### src/rtl/data_sync_pkg.sv
// Shared constants for the MCP-CDC destination stage (data_synchronizer).
package data_sync_pkg;

  localparam logic DS_IDLE      = 1'b0;
  localparam logic DS_FULL      = 1'b1;
  localparam int   DS_BUS_WIDTH = 8;
  localparam int   DS_OVR_CNT_W = 8;

  typedef enum logic {
    ST_IDLE = DS_IDLE,
    ST_FULL = DS_FULL
  } ds_state_e;

endpackage

### src/rtl/data_synchronizer_if.sv
// Crossed bus plus consumer handshake for data_synchronizer.
// DATA_SYNC_OVERRUN_COUNT_EN adds the overrun_count signal.
interface data_synchronizer_if
  import data_sync_pkg::*;
#(
  parameter int BUS_WIDTH = DS_BUS_WIDTH
);

  logic [BUS_WIDTH-1:0]    unsync_bus;
  logic                    bus_enable;
  logic                    sync_ready;
  logic [BUS_WIDTH-1:0]    sync_bus;
  logic                    sync_valid;
  logic                    enable_pulse;
  logic                    overrun;
`ifdef DATA_SYNC_OVERRUN_COUNT_EN
  logic [DS_OVR_CNT_W-1:0] overrun_count;
`endif

  // The synchroniser is the slave of the source/consumer side.
  modport slave (
    input  unsync_bus, bus_enable, sync_ready,
`ifdef DATA_SYNC_OVERRUN_COUNT_EN
    output overrun_count,
`endif
    output sync_bus, sync_valid, enable_pulse, overrun
  );

  modport master (
    output unsync_bus, bus_enable, sync_ready,
`ifdef DATA_SYNC_OVERRUN_COUNT_EN
    input  overrun_count,
`endif
    input  sync_bus, sync_valid, enable_pulse, overrun
  );

endinterface

### src/rtl/data_synchronizer_pulse_gen.sv
// Rising-edge detector on the synchronised enable (holds en_prev).
module pulse_gen (
  input  logic clk,
  input  logic reset,
  input  logic en_sync,
  output logic rise
);

  logic en_prev;

  // NOTE: reset is synchronous here, so it lives inside the clocked branch
  // and is not in the sensitivity list; sequential state uses <= only.
  always_ff @(posedge clk) begin
    if (reset) en_prev <= 1'b0;
    else       en_prev <= en_sync;
  end

  assign rise = en_sync & ~en_prev;

endmodule

### src/rtl/data_synchronizer.sv
// MCP CDC destination stage: synchronise bus_enable, capture on its rise,
// hand data to the consumer via valid/ready. Option: DATA_SYNC_OVERRUN_COUNT_EN.
module data_synchronizer
  import data_sync_pkg::*;
#(
  parameter int STAGE_COUNT = 2,
  parameter int BUS_WIDTH   = DS_BUS_WIDTH
) (
  input  logic               clk,
  input  logic               reset,
  data_synchronizer_if.slave bus
);

  logic [STAGE_COUNT-1:0] sync_chain;
  logic                   en_sync;
  logic                   rise;
  logic                   ovr_next;
  ds_state_e              state;
  logic [BUS_WIDTH-1:0]   sync_bus_q;
  logic                   enable_pulse_q;
  logic                   overrun_q;

  always_ff @(posedge clk) begin
    if (reset) sync_chain <= '0;
    else       sync_chain <= {sync_chain[STAGE_COUNT-2:0], bus.bus_enable};
  end

  assign en_sync = sync_chain[STAGE_COUNT-1];

  pulse_gen u_pulse_gen (
    .clk     (clk),
    .reset   (reset),
    .en_sync (en_sync),
    .rise    (rise)
  );

  // A fresh capture while unconsumed data is pending and nobody is reading it.
  assign ovr_next = rise & (state == ST_FULL) & ~bus.sync_ready;

  always_ff @(posedge clk) begin
    if (reset) begin
      state          <= ST_IDLE;
      sync_bus_q     <= '0;
      enable_pulse_q <= 1'b0;
      overrun_q      <= 1'b0;
    end else begin
      enable_pulse_q <= rise;
      overrun_q      <= ovr_next;
      if (rise) sync_bus_q <= bus.unsync_bus;
      case (state)
        ST_IDLE: if (rise) state <= ST_FULL;
        ST_FULL: if (bus.sync_ready && !rise) state <= ST_IDLE;
        default: state <= ST_IDLE;
      endcase
    end
  end

  assign bus.sync_bus     = sync_bus_q;
  assign bus.sync_valid   = (state == ST_FULL);
  assign bus.enable_pulse = enable_pulse_q;
  assign bus.overrun      = overrun_q;

`ifdef DATA_SYNC_OVERRUN_COUNT_EN
  logic [DS_OVR_CNT_W-1:0] ovr_cnt;

  // Saturates at all-ones; only reset clears it.
  always_ff @(posedge clk) begin
    if (reset)                        ovr_cnt <= '0;
    else if (ovr_next && ovr_cnt != '1) ovr_cnt <= ovr_cnt + 1'b1;
  end

  assign bus.overrun_count = ovr_cnt;
`endif

endmodule
### src/flat_wrapper.sv
// flat-port wrapper written by rule: the top's interface ports become plain ports
module data_synchronizer_flat import data_sync_pkg::*;
#(
  parameter int STAGE_COUNT = 2,
  parameter int BUS_WIDTH   = DS_BUS_WIDTH
)
  (clk, reset, bus_unsync_bus, bus_bus_enable, bus_sync_ready, bus_sync_bus, bus_sync_valid, bus_enable_pulse, bus_overrun);
  data_synchronizer_if #(.BUS_WIDTH(BUS_WIDTH)) bus_i ();
  input  logic clk;
  input  logic reset;
  input wire logic [$bits(bus_i.unsync_bus)-1:0] bus_unsync_bus;
  input wire logic [$bits(bus_i.bus_enable)-1:0] bus_bus_enable;
  input wire logic [$bits(bus_i.sync_ready)-1:0] bus_sync_ready;
  output wire logic [$bits(bus_i.sync_bus)-1:0] bus_sync_bus;
  output wire logic [$bits(bus_i.sync_valid)-1:0] bus_sync_valid;
  output wire logic [$bits(bus_i.enable_pulse)-1:0] bus_enable_pulse;
  output wire logic [$bits(bus_i.overrun)-1:0] bus_overrun;
  assign bus_i.unsync_bus = bus_unsync_bus;
  assign bus_i.bus_enable = bus_bus_enable;
  assign bus_i.sync_ready = bus_sync_ready;
  assign bus_sync_bus = bus_i.sync_bus;
  assign bus_sync_valid = bus_i.sync_valid;
  assign bus_enable_pulse = bus_i.enable_pulse;
  assign bus_overrun = bus_i.overrun;
  data_synchronizer #(.STAGE_COUNT(STAGE_COUNT), .BUS_WIDTH(BUS_WIDTH)) u_core (.clk(clk), .reset(reset), .bus(bus_i));
endmodule
### config.mk
export PLATFORM = asap7
export DESIGN_NAME = data_synchronizer_flat
export DESIGN_NICKNAME = d
export VERILOG_FILES = /design/src/rtl/data_sync_pkg.sv /design/src/rtl/data_synchronizer_if.sv /design/src/rtl/data_synchronizer_pulse_gen.sv /design/src/rtl/data_synchronizer.sv /design/src/flat_wrapper.sv
export SDC_FILE = /design/constraint.sdc
export NUM_CORES = 1
export LEC_CHECK = 0
export BUFFER_PORTS_ARGS = -buffer_cell BUFx2_ASAP7_75t_R
export CAP_MARGIN = 10
export CORE_MARGIN = 2
export CORE_UTILIZATION = 43
export CORNER = TC
export DETAILED_ROUTE_END_ITERATION = 8
export HOLD_SLACK_MARGIN = 5.0
export PLACE_DENSITY = 0.74
export SYNTH_ARGS = -nofsm -noshare
export SYNTH_HDL_FRONTEND = slang
export SYNTH_HIERARCHICAL = 1
export SYNTH_MINIMUM_KEEP_SIZE = 0
export SYNTH_SLANG_ARGS = --single-unit
### constraint.sdc
# times in ps, capacitances in fF
create_clock -name clk -period 150 [get_ports clk]
set_input_delay 15 -clock clk [delete_from_list [all_inputs] [get_ports clk]]
set_output_delay 15 -clock clk [all_outputs]
set_load 1 [all_outputs]
# Yosys cells after proc, flatten, opt, wreduce, memory -nomap -nowiden
# Cells that the tools add are included.
# classes
n_mux	3
n_bitwise	6
reduce_logical	2
# ops
cell	count
AND 1 bit	3
inverter 1 bit	3
2-to-1 mux 1 bit	2
one-hot mux 1 bit (2 select lines)	1
logical AND 1 bit	1
zero test 1 bit	1
# word_totals
reg_bits	14
output_inout_bits	11
wordCells	17

# Longest topological paths before layout
# Gate-level depths: netlist of run 1.
# depth
word_depth	6
depth_mapped	6

# Modules after synthesis
# The synthesis of run 1 kept the hierarchy.
# by_module_without_submodules
mod	n_inst	cells_each	area_each_um2
data_synchronizer	1	59	7.611
pulse_gen	1	4	0.642

# Least setup slack after synthesis of run 1
# Ideal clock, no wire load.
# synth_path
path_type	flip-flop to flip-flop
from	register u_core.sync_chain[1]
to	register u_core.sync_bus_q[2], in the netlist u_core/bus.sync_bus[2]
setup_time_ps	17.5
arrival_ps	151.4
path_slack_ps	-18.9
stages_incl_launch_ff	7
n_path_buf	2
synth_period_minus_slack_ps	168.9
cell_sequence	DFFHQNx1 INVx1 AND2x4 BUFx6f BUFx12f NOR2x1 OA21x2
# synth_between
elab_chain_cells	1
# synth_rtl
item	line	source
start, declared	data_synchronizer.sv:14	logic [STAGE_COUNT-1:0] sync_chain;
start signal, assigned	data_synchronizer.sv:25	else sync_chain <= {sync_chain[STAGE_COUNT-2:0], bus.bus_enable};
AND 1 bit	data_synchronizer_pulse_gen.sv:18	assign rise = en_sync & ~en_prev;
named net u_core.rise	data_synchronizer.sv:16	logic rise;
end signal, assigned	data_synchronizer.sv:49	if (rise) sync_bus_q <= bus.unsync_bus;
end, declared	data_synchronizer.sv:19	logic [BUS_WIDTH-1:0] sync_bus_q;
# The timed path passes the listed nets, and every way through them passes these cells.
# A chain may end at the register's enable or synchronous reset.

# Worst setup path in the final report of run 1
# layout_path
from	register u_core.u_pulse_gen.en_prev
to	register u_core.sync_bus_q[1], in the netlist u_core/bus.sync_bus[1]
# layout_between
elab_chain_cells	2
# layout_rtl
item	line	source
start, declared	data_synchronizer_pulse_gen.sv:9	logic en_prev;
start signal, assigned	data_synchronizer_pulse_gen.sv:15	else en_prev <= en_sync;
inverter 1 bit	data_synchronizer_pulse_gen.sv:18	
AND 1 bit	data_synchronizer_pulse_gen.sv:18	
named net u_core.rise	data_synchronizer.sv:16	
# The timed path passes the listed nets, and every way through them passes these cells.

==> flow_summary.ini, run 1 <==
[worst_setup_path]
ff2ff_setup_slack_ps = -1
cp-startpoint = u_core/u_pulse_gen/en_prev
reg2reg_to = u_core/bus.sync_bus[1]
reg2reg_from = u_core/u_pulse_gen/en_prev
cp.required_ps = 180
arrival_ps = 181
r2r_cells = 3
critPathCapture = u_core/bus.sync_bus[1]
critPathMaxFanout = 5
worstSetupPathType = register to register
cp-start-kind = register
cp-end-kind = register

[detailed_routing]
wl_m3_um = 54
detail_route.wirelength_um = 150
avgRoutedWirePerCell_um = 1.15
wirelength_m2_um = 52
drt_iter0_drc = 4
routed_via_density = 4.21
dr.max_layer_used = M5
drcViolationCount = 0
route.vias.total = 547
wl_m4_um = 21
ant_nets = 0
first_pass_iters = 2

[synthesis]
synthCells = 63
syn_area_um2 = 8.25
synth_nets = 75
async_reset_ff_share_pct = 0
ys.flop_type = DFFHQNx1
synth.avg_cell_area_um2 = 0.131
synth_most_common_cell = DFFHQNx1
synth_top_area_share_pct = 49.5
synth-seq-cells = 14
synthTopCellsByArea = DFFHQNx1 49%, OA21x2 11%, AND2x2 11%, NOR2x1 11%, INVx1 6.9%
synth_area_leader_cell = DFFHQNx1
synth_commonest_cells = 14 x DFFHQNx1, 13 x INVx1, 10 x AND2x2, 10 x NOR2x1, 9 x OA21x2
ys_seq_area_share_pct = 49.5
synth_cell_types = 11
yosysWarnings = 34

[cts]
insertion_delay_ps = 41
cts_made_buffers = 3
htree_levels = 1
cts_tree = done
clkTransAtPathRegs_ps = 24
clock-root-buffer = BUFx2
cts_buffer_depth = 2
clock-sinks = 14

[power]
irDropWorstVdd_v = 0.00574
powerDensity_nw_per_um2 = 16400
p_leak_nw = 13.1

[global_route]
grt_pass1_vias = 568
overflow = 0
grt_usage_pct = 2.74
grt_max_degree = 13
grt_pass1_wl_um = 233

[floorplanning]
core_um2 = 17.5
die_h_um = 8.38
std_cell_rows = 15
dieWidth_um = 8.38
start_util_pct = 47.2
top_level_ports = 23
dieArea_um2 = 70.2

[timing]
finalHoldViolCount = 0
period_needed_ps = 151
layout_worst_path_cycle_share_pct = 101
relSlewSlack_pct = 76.4
max_freq_ghz = 6.62
tightest_slew_ps = 75.6
maxSlewViolCount = 0
finClkSkew_ps = 2.87
rsz0062_at_grt = yes
setup_slack_ps = -0.977
setup_viol = 6

[finish]
layout.nets = 114
fill_cells = 104
register_area_um2 = 4.08
syn_to_final_growth_pct = 46.8
drive_above_1_share_pct = 63.0
utilization_pct = 69.3
diodes = 0
multiInputGateArea_um2 = 3.54

[placement]
port-buffer-count = 22
hpwl_um = 112
routabilityCongestion = 0.469
pre_cts_ws_ps = -13.9

[worst_hold_path]
holdCritPathClass = primary input to register

[status]
status = complete, but fails checks
violations = negative setup slack

[job]
drv_cap = 0
==> sequential cells by signal, summed over array words and instances, names as in the netlist <==
name	flops
u_core/bus.sync_bus	8
u_core/sync_chain	2
u_core/bus.enable_pulse	1
u_core/bus.overrun	1
u_core/bus.sync_valid	1
u_core/u_pulse_gen/en_prev	1
==> power breakdown <==
group | total (W) | internal (W) | switching [W]
combinational | 0.0000295 | 0.0000183 | 0.0000112
sequential | 0.000116 | 0.000114 | 0.00000206
clock | 0.0000533 | 0.0000207 | 0.0000325
total | 0.000199 | 0.000153 | 0.0000458
==> worst max-delay path: stages, from the launching register on <==
cell and delay, ps:
DFFHQNx1 67, AND2x6 32, AND2x2 20, OA21x2 20
==> cells in the final DEF, fill, tap and decap left out <==
| cell type | Yosys | routed |
|---|---|---|
| AND3x1 | 1 | 1 |
| OA21x2 | 9 | 9 |
| AND2x6 | 0 | 1 |
| BUFx3 | 1 | 14 |
| BUFx2 | 0 | 24 |
| AND2x4 | 2 | 6 |
| DFFHQNx1 | 14 | 14 |
| AND2x2 | 10 | 7 |
| INVx1 | 13 | 12 |
| NOR2x1 | 10 | 10 |
| INVx2 | 1 | 2 |
==> final cells by class <==
| cell class | instances | area share [%] |
|---|---|---|
| well taps | 30 | 7.22 |
| clock buffers | 3 | 1.81 |
| multi-input cells | 34 | 29.2 |
| inverters | 14 | 5.29 |
| repair buffers | 35 | 22.7 |
| flip-flops and latches | 14 | 33.7 |
==> what timing repair did <==
| item | CTS | global route |
|---|---|---|
| hold buffers | 4 | 0 |
| gates resized for setup | 2 | 8 |
| endpoints found under the hold margin | 5 | 0 |
| cloned | 2 | 0 |
| pin swaps | 1 | 0 |
| setup endpoints to repair | 9 | 17 |
| setup buffers | 1 | 7 |
==> stage by stage <==
stage          hold slack (ps)  setup TNS [ps]  std cells  cell area, um^2  power (W)
4_1_cts                   6.31           -1.27        123             11.3   0.000196
5_1_grt                   5.41           -25.0        130             12.1   0.000205
3_5_place_dp              32.5           -95.2        113             10.3   0.000143
3_3_place_gp              32.8           -78.2        113             10.3   0.000142
6_report                  6.91           -3.41        130             12.1   0.000199
2_1_floorplan             10.5            -167         63             8.25   0.000136
==> per-layer routing <==
metal | up-vias | GRT usage, %
M2 | 249 | 4.30
M5 | 0 | 3.47
M7 | - | 0
M4 | 13 | 1.71
M3 | 27 | 4.39
M1 | 258 | -
M6 | 0 | 0
==> how the worst min path moves through the flow <==
| stage | from | to | slack [ps] | cells after the start |
|---|---|---|---|---|
| detailed placement | reset | u_core/sync_chain[1] | 33 | 2 |
| floorplan | reset | u_core/sync_chain[1] | 10 | 1 |
| finish | bus_bus_enable | u_core/sync_chain[0] | 7 | 3 |
| global route | bus_bus_enable | u_core/sync_chain[0] | 5 | 3 |
| CTS | bus_bus_enable | u_core/sync_chain[0] | 6 | 3 |
| global placement | reset | u_core/sync_chain[1] | 33 | 2 |
==> kinds of logic after synthesis <==
logic type	after synthesis	share of synthesized area, %
buffers and inverters	17	13.6
AOI/OAI and AO/OA	9	11.1
and+or+nand+nor	23	25.8
DFF	14	49.5
Power figures use the tool's default switching activity.
==> inputs of run 2 (changes only) <==
Settings changed: CORE_UTILIZATION 43 to 40, PLACE_DENSITY 0.74 to 0.69.
==> flow_summary.ini, run 2 (same netlist as run 1, synthesis figures left out) <==
[timing]
tightest_slew_ps = 77.8
setup_slack_ps = -2.44
relSlewSlack_pct = 75.7
finalHoldViolCount = 0
max_freq_ghz = 6.56
layout_worst_path_cycle_share_pct = 102
period_needed_ps = 152
maxSlewViolCount = 0
finClkSkew_ps = 2.20
rsz0062_at_grt = yes
setup_viol = 5

[finish]
register_area_um2 = 4.08
fill_cells = 119
utilization_pct = 61.2
drive_above_1_share_pct = 62.6
diodes = 0
final_cell_mix = 28 x BUFx2, 14 x DFFHQNx1, 12 x INVx1, 10 x AND2x2, 10 x NOR2x1
multiInputGateArea_um2 = 3.37
syn_to_final_growth_pct = 43.6
largest_reg_flops = 8
final_common_cell = BUFx2
layout.nets = 113

[power]
swShare_pct = 22.5
pwr-share-comb_pct = 14.1
p_leak_nw = 12.3
p_clk_share_pct = 26.5
p_sw_w = 0.0000441
p_int_w = 0.000152
seq_power_share_pct = 59.3
powerDensity_nw_per_um2 = 16500
p_total_w = 0.000196
irDropWorstVdd_v = 0.00594

[worst_setup_path]
ff2ff_setup_slack_ps = -2
crit_path_max_incr_delay_ps = 55
arrival_ps = 182
cp.required_ps = 180
critPathMaxFanout = 5
worstSetupPathType = register to register
cp-end-kind = register
critPathCapture = u_core/bus.sync_bus[1]
cp-startpoint = u_core/sync_chain[1]
reg2reg_to = u_core/bus.sync_bus[1]
cp-start-kind = register
reg2reg_from = u_core/sync_chain[1]
critPathSlowestCell = DFFHQNx1
cp_cell_sequence = INVx2, AND2x6, AND2x2, OA21x2
r2r_cells = 4

[floorplanning]
top_level_ports = 23
dieWidth_um = 8.54
die_h_um = 8.54
std_cell_rows = 16
start_util_pct = 42.6
core_um2 = 19.4
dieArea_um2 = 73.0

[global_route]
overflow = 0
grt_usage_pct = 2.54
grt_pass1_vias = 526
grt_pass1_wl_um = 226
grt_max_degree = 13

[placement]
port-buffer-count = 22
routabilityCongestion = 0.477
hpwl_um = 108

[worst_hold_path]
holdCritPathClass = primary input to register

[detailed_routing]
first_pass_iters = 2
detail_route.wirelength_um = 149
routed_via_density = 4.11
avgRoutedWirePerCell_um = 1.14
drcViolationCount = 0
route.vias.total = 538
drt_iter0_drc = 8
ant_nets = 0

[cts]
clock-sinks = 14
clkTransAtPathRegs_ps = 23
htree_levels = 1
cts_made_buffers = 3
cts_buffer_depth = 2
insertion_delay_ps = 40
clock-root-buffer = BUFx2
cts_tree = done

[status]
status = complete, but fails checks
violations = negative setup slack

[job]
drv_cap = 0
## run 2: changes by cell type in the layout (fill, tap and decap cells not counted)
| cell | delta |
|---|---|
| BUFx3 | -5 |
| AND2x2 | +3 |
| AND2x4 | -3 |
| BUFx2 | +4 |
## run 2: how the worst min path moves through the flow
stage              startpoint              endpoint  cells past startpoint
2_1_floorplan           reset  u_core/sync_chain[1]                      1
3_3_place_gp            reset  u_core/sync_chain[1]                      2
3_5_place_dp            reset  u_core/sync_chain[1]                      2
4_1_cts        bus_bus_enable  u_core/sync_chain[0]                      3
5_1_grt        bus_bus_enable  u_core/sync_chain[0]                      3
6_report       bus_bus_enable  u_core/sync_chain[0]                      3
## run 2: power by group through the flow
| stage | clock, W | combinational, W | sequential, W |
|---|---|---|---|
| CTS | 0.0000528 | 0.0000244 | 0.000117 |
| detailed placement | 0 | 0.0000216 | 0.000121 |
| finish | 0.0000520 | 0.0000277 | 0.000116 |
| global route | 0.0000556 | 0.0000293 | 0.000116 |
| floorplan | 0 | 0.0000152 | 0.000121 |
| global placement | 0 | 0.0000214 | 0.000121 |
## run 2: layer usage
layer	wire (um)	share of wire [%]	GRT usage, %	vias to the layer above
M1	-	-	-	256
M2	56	38	4.54	244
M3	58	39	4.05	27
M4	15	10	1.63	11
M5	18	12	2.54	0
M6	0	0	0	0
M7	0	0	0	-
## run 2: layout make-up
cell class / count / share of cell area, %
clock buffers: 3 / 1.85
inverters: 14 / 5.41
multi-input cells: 34 / 28.4
flip-flops and latches: 14 / 34.4
well taps: 32 / 7.87
repair buffers: 34 / 22.0
## run 2: worst max-delay path: cells and delay by family (launching register included)
family          cells  cell delay [ps]
compound gates      1               20
buf+inv             1               18
flops               1               55
simple gates        2               47
## run 2: repair_timing
item	CTS	global route
cloned	1	1
setup buffers	0	7
pin swaps	1	4
gates resized for setup	2	1
hold buffers	4	0
endpoints found under the hold margin	5	0
setup endpoints to repair	8	16
## run 2: stage by stage
stage / setup WS (ps) / instance area (um^2) / cells / hold slack, ps / setup TNS [ps]
global placement: -12.1 / 10.4 / 115 / 32.7 / -82.1
finish: -2.44 / 11.9 / 131 / 8.51 / -10.7
global route: -7.71 / 11.9 / 131 / 8.03 / -45.7
CTS: -1.93 / 11.1 / 123 / 7.78 / -7.66
detailed placement: -13.5 / 10.4 / 115 / 33.1 / -92.9
floorplan: -18.9 / 8.25 / 63 / 10.5 / -167
